<file path="src/rtl/aes_pkg.sv">
// Shared types and constants for the AES128 request arbiter and its neighbours.
// No logic lives here; the FSM encoding and the job layout are the contract.
package aes_pkg;

   localparam int AES_BLK_W       = 128;
   localparam int AES_TIMEOUT_DEF = 64;

   typedef enum logic [1:0] {
      IDLE,
      ISSUE,
      BUSY,
      RESP
   } arb_state_t;

   typedef struct packed {
      logic [AES_BLK_W-1:0] key;
      logic [AES_BLK_W-1:0] pt;
   } aes_job_t;

endpackage

</file>
<file path="src/rtl/aes_req_arbiter_if.sv">
// Bundle of requester, response and AES-core signals around the arbiter.
// slave = arbiter side, master = requesters/response sink/core side.
interface aes_req_arbiter_if #(
   parameter int NREQ = 4,
   parameter int IDW  = 2
) ();
   import aes_pkg::*;

   logic [NREQ-1:0]           req_valid_i;
   logic [NREQ-1:0]           req_ready_o;
   logic [AES_BLK_W*NREQ-1:0] req_key_i;
   logic [AES_BLK_W*NREQ-1:0] req_pt_i;
   logic                      resp_valid_o;
   logic                      resp_ready_i;
   logic [IDW-1:0]            resp_id_o;
   logic [AES_BLK_W-1:0]      resp_ct_o;
   logic                      resp_err_o;
   logic                      core_start_o;
   logic [AES_BLK_W-1:0]      core_key_o;
   logic [AES_BLK_W-1:0]      core_pt_o;
   logic                      core_done_i;
   logic [AES_BLK_W-1:0]      core_ct_i;
   logic                      busy_o;

   modport slave (
      input  req_valid_i, req_key_i, req_pt_i, resp_ready_i, core_done_i, core_ct_i,
      output req_ready_o, resp_valid_o, resp_id_o, resp_ct_o, resp_err_o,
             core_start_o, core_key_o, core_pt_o, busy_o
   );

   modport master (
      output req_valid_i, req_key_i, req_pt_i, resp_ready_i, core_done_i, core_ct_i,
      input  req_ready_o, resp_valid_o, resp_id_o, resp_ct_o, resp_err_o,
             core_start_o, core_key_o, core_pt_o, busy_o
   );

endinterface

</file>
<file path="src/rtl/rr_arbiter.sv">
// Combinational round-robin pick: nearest valid requester at or after ptr, wrapping.
// Zero latency; no state, so a requester that drops valid loses nothing.
module rr_arbiter #(
   parameter int N   = 4,
   parameter int IDW = 2
) (
   input  logic [N-1:0]   req,
   input  logic [IDW-1:0] ptr,
   output logic [N-1:0]   gnt,
   output logic [IDW-1:0] gnt_idx,
   output logic           gnt_any
);

   logic [IDW:0] pos;

   always_comb begin
      pos     = '0;
      gnt_idx = '0;
      gnt_any = 1'b0;
      // scan farthest-first so the nearest requester after ptr is the last writer
      for (int i = N - 1; i >= 0; i--) begin
         pos = {1'b0, ptr} + (IDW+1)'(i);
         if (pos >= (IDW+1)'(N)) begin
            pos = pos - (IDW+1)'(N);
         end
         if (req[pos[IDW-1:0]]) begin
            gnt_idx = pos[IDW-1:0];
            gnt_any = 1'b1;
         end
      end
      gnt = gnt_any ? (N'(1) << gnt_idx) : '0;
   end

endmodule

</file>
<file path="src/rtl/aes_req_arbiter.sv">
// Round-robin sharing of one AES128 core: accept -> start next cycle -> result 1 cycle after done.
// One job in flight; no accept until the result handshakes. AES_ARB_TIMEOUT_EN adds a BUSY watchdog.
module aes_req_arbiter import aes_pkg::*; #(
   parameter int NREQ    = 4,
   parameter int IDW     = 2,
   parameter int TIMEOUT = AES_TIMEOUT_DEF
) (
   input logic              clk_i,
   input logic              rst_i,
   aes_req_arbiter_if.slave bus
);

   arb_state_t           state;
   logic [IDW-1:0]       rr_ptr;
   logic [IDW-1:0]       cur_id;
   logic [IDW-1:0]       gnt_idx;
   logic [IDW-1:0]       next_ptr;
   logic [NREQ-1:0]      gnt;
   logic                 gnt_any;
   logic                 accept;
   aes_job_t             sel_job;
   aes_job_t             job_q;
   logic [AES_BLK_W-1:0] resp_ct_q;
   logic                 resp_vld_q;
   logic                 start_q;
   logic                 busy_q;

   rr_arbiter #(.N(NREQ), .IDW(IDW)) u_rr (
      .req     (bus.req_valid_i),
      .ptr     (rr_ptr),
      .gnt     (gnt),
      .gnt_idx (gnt_idx),
      .gnt_any (gnt_any)
   );

   always_comb begin
      sel_job = '0;
      for (int k = 0; k < NREQ; k++) begin
         if (gnt_idx == IDW'(k)) begin
            sel_job.key = bus.req_key_i[k*AES_BLK_W +: AES_BLK_W];
            sel_job.pt  = bus.req_pt_i[k*AES_BLK_W +: AES_BLK_W];
         end
      end
   end

   assign accept          = (state == IDLE) && gnt_any && !rst_i;
   assign bus.req_ready_o = accept ? gnt : '0;
   assign next_ptr        = (cur_id == IDW'(NREQ - 1)) ? '0 : cur_id + 1'b1;

`ifdef AES_ARB_TIMEOUT_EN
   localparam int CW = $clog2(TIMEOUT + 1);
   logic [CW-1:0] to_cnt;
   logic          resp_err_q;
   assign bus.resp_err_o = resp_err_q;
`else
   logic unused_timeout;
   assign unused_timeout = ^TIMEOUT;
   assign bus.resp_err_o = 1'b0;
`endif

   always_ff @(posedge clk_i) begin
      if (rst_i) begin
         state      <= IDLE;
         rr_ptr     <= '0;
         cur_id     <= '0;
         job_q      <= '0;
         resp_ct_q  <= '0;
         resp_vld_q <= 1'b0;
         start_q    <= 1'b0;
         busy_q     <= 1'b0;
`ifdef AES_ARB_TIMEOUT_EN
         to_cnt     <= '0;
         resp_err_q <= 1'b0;
`endif
      end else begin
         start_q <= 1'b0;
         case (state)
            IDLE: begin
               if (accept) begin
                  job_q   <= sel_job;
                  cur_id  <= gnt_idx;
                  start_q <= 1'b1;
                  busy_q  <= 1'b1;
                  state   <= ISSUE;
               end
            end
            ISSUE: begin
               // the ISSUE cycle keeps a done level left over from the last job out of BUSY
`ifdef AES_ARB_TIMEOUT_EN
               to_cnt <= '0;
`endif
               state  <= BUSY;
            end
            BUSY: begin
               if (bus.core_done_i) begin
                  resp_ct_q  <= bus.core_ct_i;
                  resp_vld_q <= 1'b1;
                  state      <= RESP;
`ifdef AES_ARB_TIMEOUT_EN
                  resp_err_q <= 1'b0;
               end else if (to_cnt == CW'(TIMEOUT - 1)) begin
                  resp_ct_q  <= '0;
                  resp_vld_q <= 1'b1;
                  resp_err_q <= 1'b1;
                  state      <= RESP;
               end else begin
                  to_cnt <= to_cnt + 1'b1;
`endif
               end
            end
            RESP: begin
               if (bus.resp_ready_i) begin
                  resp_vld_q <= 1'b0;
                  busy_q     <= 1'b0;
                  rr_ptr     <= next_ptr;
                  state      <= IDLE;
               end
            end
            default: state <= IDLE;
         endcase
      end
   end

   assign bus.core_start_o = start_q;
   assign bus.core_key_o   = job_q.key;
   assign bus.core_pt_o    = job_q.pt;
   assign bus.resp_valid_o = resp_vld_q;
   assign bus.resp_id_o    = cur_id;
   assign bus.resp_ct_o    = resp_ct_q;
   assign bus.busy_o       = busy_q;

endmodule

</file>
<file path="src/flat_wrapper.sv">
// flat-port wrapper written by rule: the top's interface ports become plain ports
module aes_req_arbiter_flat import aes_pkg::*;
#(
   parameter int NREQ    = 4,
   parameter int IDW     = 2,
   parameter int TIMEOUT = AES_TIMEOUT_DEF
)
  (clk_i, rst_i, bus_req_valid_i, bus_req_key_i, bus_req_pt_i, bus_resp_ready_i, bus_core_done_i, bus_core_ct_i, bus_req_ready_o, bus_resp_valid_o, bus_resp_id_o, bus_resp_ct_o, bus_resp_err_o, bus_core_start_o, bus_core_key_o, bus_core_pt_o, bus_busy_o);
  aes_req_arbiter_if #(.NREQ(NREQ), .IDW(IDW)) bus_i ();
  input logic clk_i;
  input logic rst_i;
  input wire logic [$bits(bus_i.req_valid_i)-1:0] bus_req_valid_i;
  input wire logic [$bits(bus_i.req_key_i)-1:0] bus_req_key_i;
  input wire logic [$bits(bus_i.req_pt_i)-1:0] bus_req_pt_i;
  input wire logic [$bits(bus_i.resp_ready_i)-1:0] bus_resp_ready_i;
  input wire logic [$bits(bus_i.core_done_i)-1:0] bus_core_done_i;
  input wire logic [$bits(bus_i.core_ct_i)-1:0] bus_core_ct_i;
  output wire logic [$bits(bus_i.req_ready_o)-1:0] bus_req_ready_o;
  output wire logic [$bits(bus_i.resp_valid_o)-1:0] bus_resp_valid_o;
  output wire logic [$bits(bus_i.resp_id_o)-1:0] bus_resp_id_o;
  output wire logic [$bits(bus_i.resp_ct_o)-1:0] bus_resp_ct_o;
  output wire logic [$bits(bus_i.resp_err_o)-1:0] bus_resp_err_o;
  output wire logic [$bits(bus_i.core_start_o)-1:0] bus_core_start_o;
  output wire logic [$bits(bus_i.core_key_o)-1:0] bus_core_key_o;
  output wire logic [$bits(bus_i.core_pt_o)-1:0] bus_core_pt_o;
  output wire logic [$bits(bus_i.busy_o)-1:0] bus_busy_o;
  assign bus_i.req_valid_i = bus_req_valid_i;
  assign bus_i.req_key_i = bus_req_key_i;
  assign bus_i.req_pt_i = bus_req_pt_i;
  assign bus_i.resp_ready_i = bus_resp_ready_i;
  assign bus_i.core_done_i = bus_core_done_i;
  assign bus_i.core_ct_i = bus_core_ct_i;
  assign bus_req_ready_o = bus_i.req_ready_o;
  assign bus_resp_valid_o = bus_i.resp_valid_o;
  assign bus_resp_id_o = bus_i.resp_id_o;
  assign bus_resp_ct_o = bus_i.resp_ct_o;
  assign bus_resp_err_o = bus_i.resp_err_o;
  assign bus_core_start_o = bus_i.core_start_o;
  assign bus_core_key_o = bus_i.core_key_o;
  assign bus_core_pt_o = bus_i.core_pt_o;
  assign bus_busy_o = bus_i.busy_o;
  aes_req_arbiter #(.NREQ(NREQ), .IDW(IDW), .TIMEOUT(TIMEOUT)) u_core (.clk_i(clk_i), .rst_i(rst_i), .bus(bus_i));
endmodule
</file>
<file path="config.mk">
export PLATFORM = ihp-sg13g2
export DESIGN_NAME = aes_req_arbiter_flat
export DESIGN_NICKNAME = d
export VERILOG_FILES = /design/src/rtl/aes_pkg.sv /design/src/rtl/aes_req_arbiter_if.sv /design/src/rtl/rr_arbiter.sv /design/src/rtl/aes_req_arbiter.sv /design/src/flat_wrapper.sv
export SDC_FILE = /design/constraint.sdc
export NUM_CORES = 1
export LEC_CHECK = 0
export BUFFER_PORTS_ARGS = -buffer_cell sg13g2_buf_2
export CORE_AREA = 35 35 496 499
export CTS_BUF_LIST = sg13g2_buf_8
export DETAILED_ROUTE_END_ITERATION = 12
export DIE_AREA = 0 0 531 534
export PLACE_DENSITY = 0.49
export SYNTH_ARGS = -nofsm -noshare
export SYNTH_HDL_FRONTEND = slang
export SYNTH_SLANG_ARGS = --single-unit
export TNS_END_PERCENT = 1
</file>
<file path="constraint.sdc">
create_clock -name clk_i -period 1.97 [get_ports clk_i]
set_input_delay 0.394 -clock clk_i [delete_from_list [all_inputs] [get_ports clk_i]]
set_output_delay 0.394 -clock clk_i [all_outputs]
set_load 0.01 [all_outputs]
</file>
==> metrics.md <==
| Metric | Value |
|---|---|
| Gate Count Post-Synth | 3315 |
| Placement row count | 122 |
| RSZ-0062 raised after global routing | true |
| Most frequent cells in the layout | buf_2 (1701), buf_1 (563), o21ai_1 (516), nand3b_1 (512), tiehi (393) |
| Tap cells | 0 |
| Die area | 284000 sq um |
| Initial antenna violation count | 11 |
| Largest net degree at the start of global routing | 9 |
| Register share of total power | about 53% |
| Routed length per placed instance | 51.0 um |
| CTS tree | built |
| Top fanout value on the critical path | 8 |
| Vias | 35400 |
| Measured slew at the worst slew-check pin | 0.477 ns |
| Syn_area_per_cell | 15.7 sq um |
| Routed Antenna Nets | 0 |
| Net Sw Power | about 6 mW |
| Number of global-route vias before repair | about 37000 |
| Yosys warns | 1 |
| Setup TNS | 0 ns |
| P_int | between 15 and 20 mW |
| Max Root-Sink Buffers | 3 |
| Starting Density | 24.5% |
| Crit Path Category | input pin to register |
| Worst-Skew Late Latency | 0.36 ns |
| Ratio of cells with drive above 1 in the final layout | 37.3% |
| Final nets | 6921 |
| Metal4 Use GR | 0.756% |
| Grt Metal2 use | about 25% |
| IR drop worst, VDD | 28.6 mV |
| Pwr Density | 309 nW/um^2 |
| DPL Wire Length | 264000 um |
| Initial DRC Count | approximately 2600 |
| Final setup skew | between 0.02 and 0.025 ns |
| Die width | 531 um |
| GRT Residual Overflow | 0 |
| H-tree levels | 3 |
| Peak Freq | 0.531 GHz |
| Combinational power share | 25.0% |
| Grt Metal3 use | about a quarter |
| Leakage | 9010 nW |
| CP Capture Type | register |
| Max Slew Vio Count | 0 |
| Core area | around 210000 sq um |
| Clock network power share | 21.6% |
| First-pass GRT wire length | 375000 um |
| IO Pins | between 1500 and 2000 |
| Final count of hold timing violations | 0 |
| Final setup fails | 0 |
| Sequential share of the synthesized area | a little under two fifths |
| Tmin final | 1.88 ns |
| Root buf cell | buf_8 |
| Clock slew at reported path FFs | 0.04 ns |
| Max cap viols | 0 |
| Post-synthesis cell area | 52000 sq um |
| Die height | around 530 um |
| Crit path required time | 2.21 ns |
| Number of buffers added on ports | roughly 1600 |
| HP Start | bus_core_ct_i[106] |
| Worst EP arrival | 2.12 ns |
| R2R Path Start | u_core.rr_ptr[0] |
| Synthesis-to-finish area growth | 42.5% |
| Tot Pwr | around 23 mW |
| Crit share post-route | 95.6% |
| Clk sink count | slightly below 400 |
| RePlAce Congestion | 0.690 |
| Post-Route WL | 295000 um |
| Busiest grt layer | Metal3 |
| Switching part of the total | between 20% and 30% |
| Library cells used by synthesis | 32 |
| Num CTS Buffers | 62 |
| Aggregate global-route resource usage | between 10 and 15% |
| Most common cell after layout, fill and taps aside | buf_2 |
| Pins over their fanout limit | 0 |
| Startpoint types | input pin |
| #FFs+latches synth | 393 |
| Slew margin rel. | between 80% and 90% |
| Vias per cell | 6.11 |
| Drt pass-1 iters | 5 |
| Path category of the worst min-delay check | input pin to register |
| Number of fill cells | 14300 |
| Worst Setup SP | bus_req_valid_i[1] |
| DRC | 0 |
| Status | finished, final reports clean |
registers in the layout, summed over array words and instances, names as in the netlist:
register / count
u_core.rr_ptr: 2
u_core.state: 2
u_core.bus.resp_valid_o: 1
u_core.bus.resp_id_o: 2
u_core.bus.core_start_o: 1
u_core.bus.core_key_o: 128
u_core.bus.busy_o: 1
u_core.bus.resp_ct_o: 128
u_core.bus.core_pt_o: 128
power groups by stage:
| stage | sequential (mW) | clock, mW | combinational, mW |
|---|---|---|---|
| 6_report | 12.2 | 4.94 | 5.71 |
| 5_1_grt | 12.3 | 5.32 | 6.09 |
| 3_3_place_gp | 12.3 | 0 | 5.59 |
| 3_5_place_dp | 12.3 | 0 | 5.56 |
| 2_1_floorplan | 12.4 | 0 | 2.42 |
| 4_1_cts | 12.2 | 4.98 | 5.61 |
timing repair:
item / 4_1_cts / 5_1_grt
endpoints found under the hold margin: 0 / 0
gates cloned: 0 / 0
gates resized for setup: 47 / 17
endpoints found under the setup margin: 64 / 140
setup buffers: 10 / 16
hold buffers: 0 / 0
pin swaps: 1 / 10
layout make-up:
cell class	instances	area, sq um	area share, %
tie	394	2860	3.86
timing repair buffer	2420	22800	30.8
inverter	6	38.1	0.0514
multi-input combinational	2484	27400	37.0
antenna	10	54.4	0.0735
clock buffer	66	1560	2.10
clock inverter	12	98.0	0.132
sequential	393	19300	26.0
worst max-delay path, cell delays in order:
cell      delay, ns
buf_2          0.12
nor4_2         0.21
nor2b_2        0.07
nand2b_2       0.06
buf_8          0.09
buf_1          0.26
buf_1          0.28
buf_1          0.18
buf_1          0.17
a221oi_1       0.09
or3_1          0.18
metrics by stage:
step	setup WS [ns]	cell area [sq um]	std cells	util, %	hold WS, ns
final	0.0867	74100	5785	34.9	0.196
after global routing	-0.0567	74100	5785	34.9	0.0874
after CTS	-0.0588	73800	5762	34.8	0.102
after detailed placement	-0.733	71900	5674	33.8	0.289
after global placement	-0.436	71800	5667	33.8	0.286
after floorplan	0.338	54800	3707	-	0.303
cell usage after synthesis:
library cell     n  share of area [%]
nor2b_2          3              0.073
nand4_1          1              0.021
buf_8           49                2.2
o21ai_1        516                9.0
or2_1            3              0.052
or3_1          256                6.3
and2_1         257                4.5
tiehi            1              0.014
nand2b_1         1              0.017
nand2b_2         1              0.028
xnor2_1          1              0.028
buf_1          134                1.9
nor2_1          12               0.17
inv_4            1              0.021
buf_16          23                2.0
nor2_2           1              0.021
buf_4           31               0.87
nor4_1           1              0.021
buf_2          192                3.3
inv_1            5              0.052
dlygate4sd1_1    1              0.028
dfrbpq_1       393                 37
nor2b_1          5              0.087
tielo            1              0.014
a21oi_1        197                3.4
nand2_1        261                3.6
nand3b_1       512                 13
nor3_1           3              0.052
a21o_1           1              0.024
a221oi_1       257                7.2
nand3_1          1              0.017
a21oi_2        194                5.4
cell families after synthesis:
| group | after synthesis | synth area share, % |
|---|---|---|
| simple gates | 1318 | 27.4 |
| compound gates | 1165 | 25.1 |
| buf+inv | 436 | 10.4 |
| flops | 393 | 37.0 |
| other cells | 2 | 0.0279 |
| xor+xnor | 1 | 0.0279 |
routing by layer:
layer	vias up	wire [um]
Metal4	72	10600
Metal3	1157	160000
Metal2	17100	123000
Metal5	-	1720
Metal1	17000	-
final timing paths:
path / endpoint / slack [ns] / depth (start not counted)
setup / recovery: u_core.bus.core_key_o[103] / 0.09 / 11
hold / removal: u_core.bus.resp_ct_o[106] / 0.20 / 3
setup reg to reg: u_core.bus.core_pt_o[100] / 0.13 / 11
hold reg to reg: u_core.bus.resp_ct_o[95] / 0.29 / 2
Power figures use the tool's default switching activity.
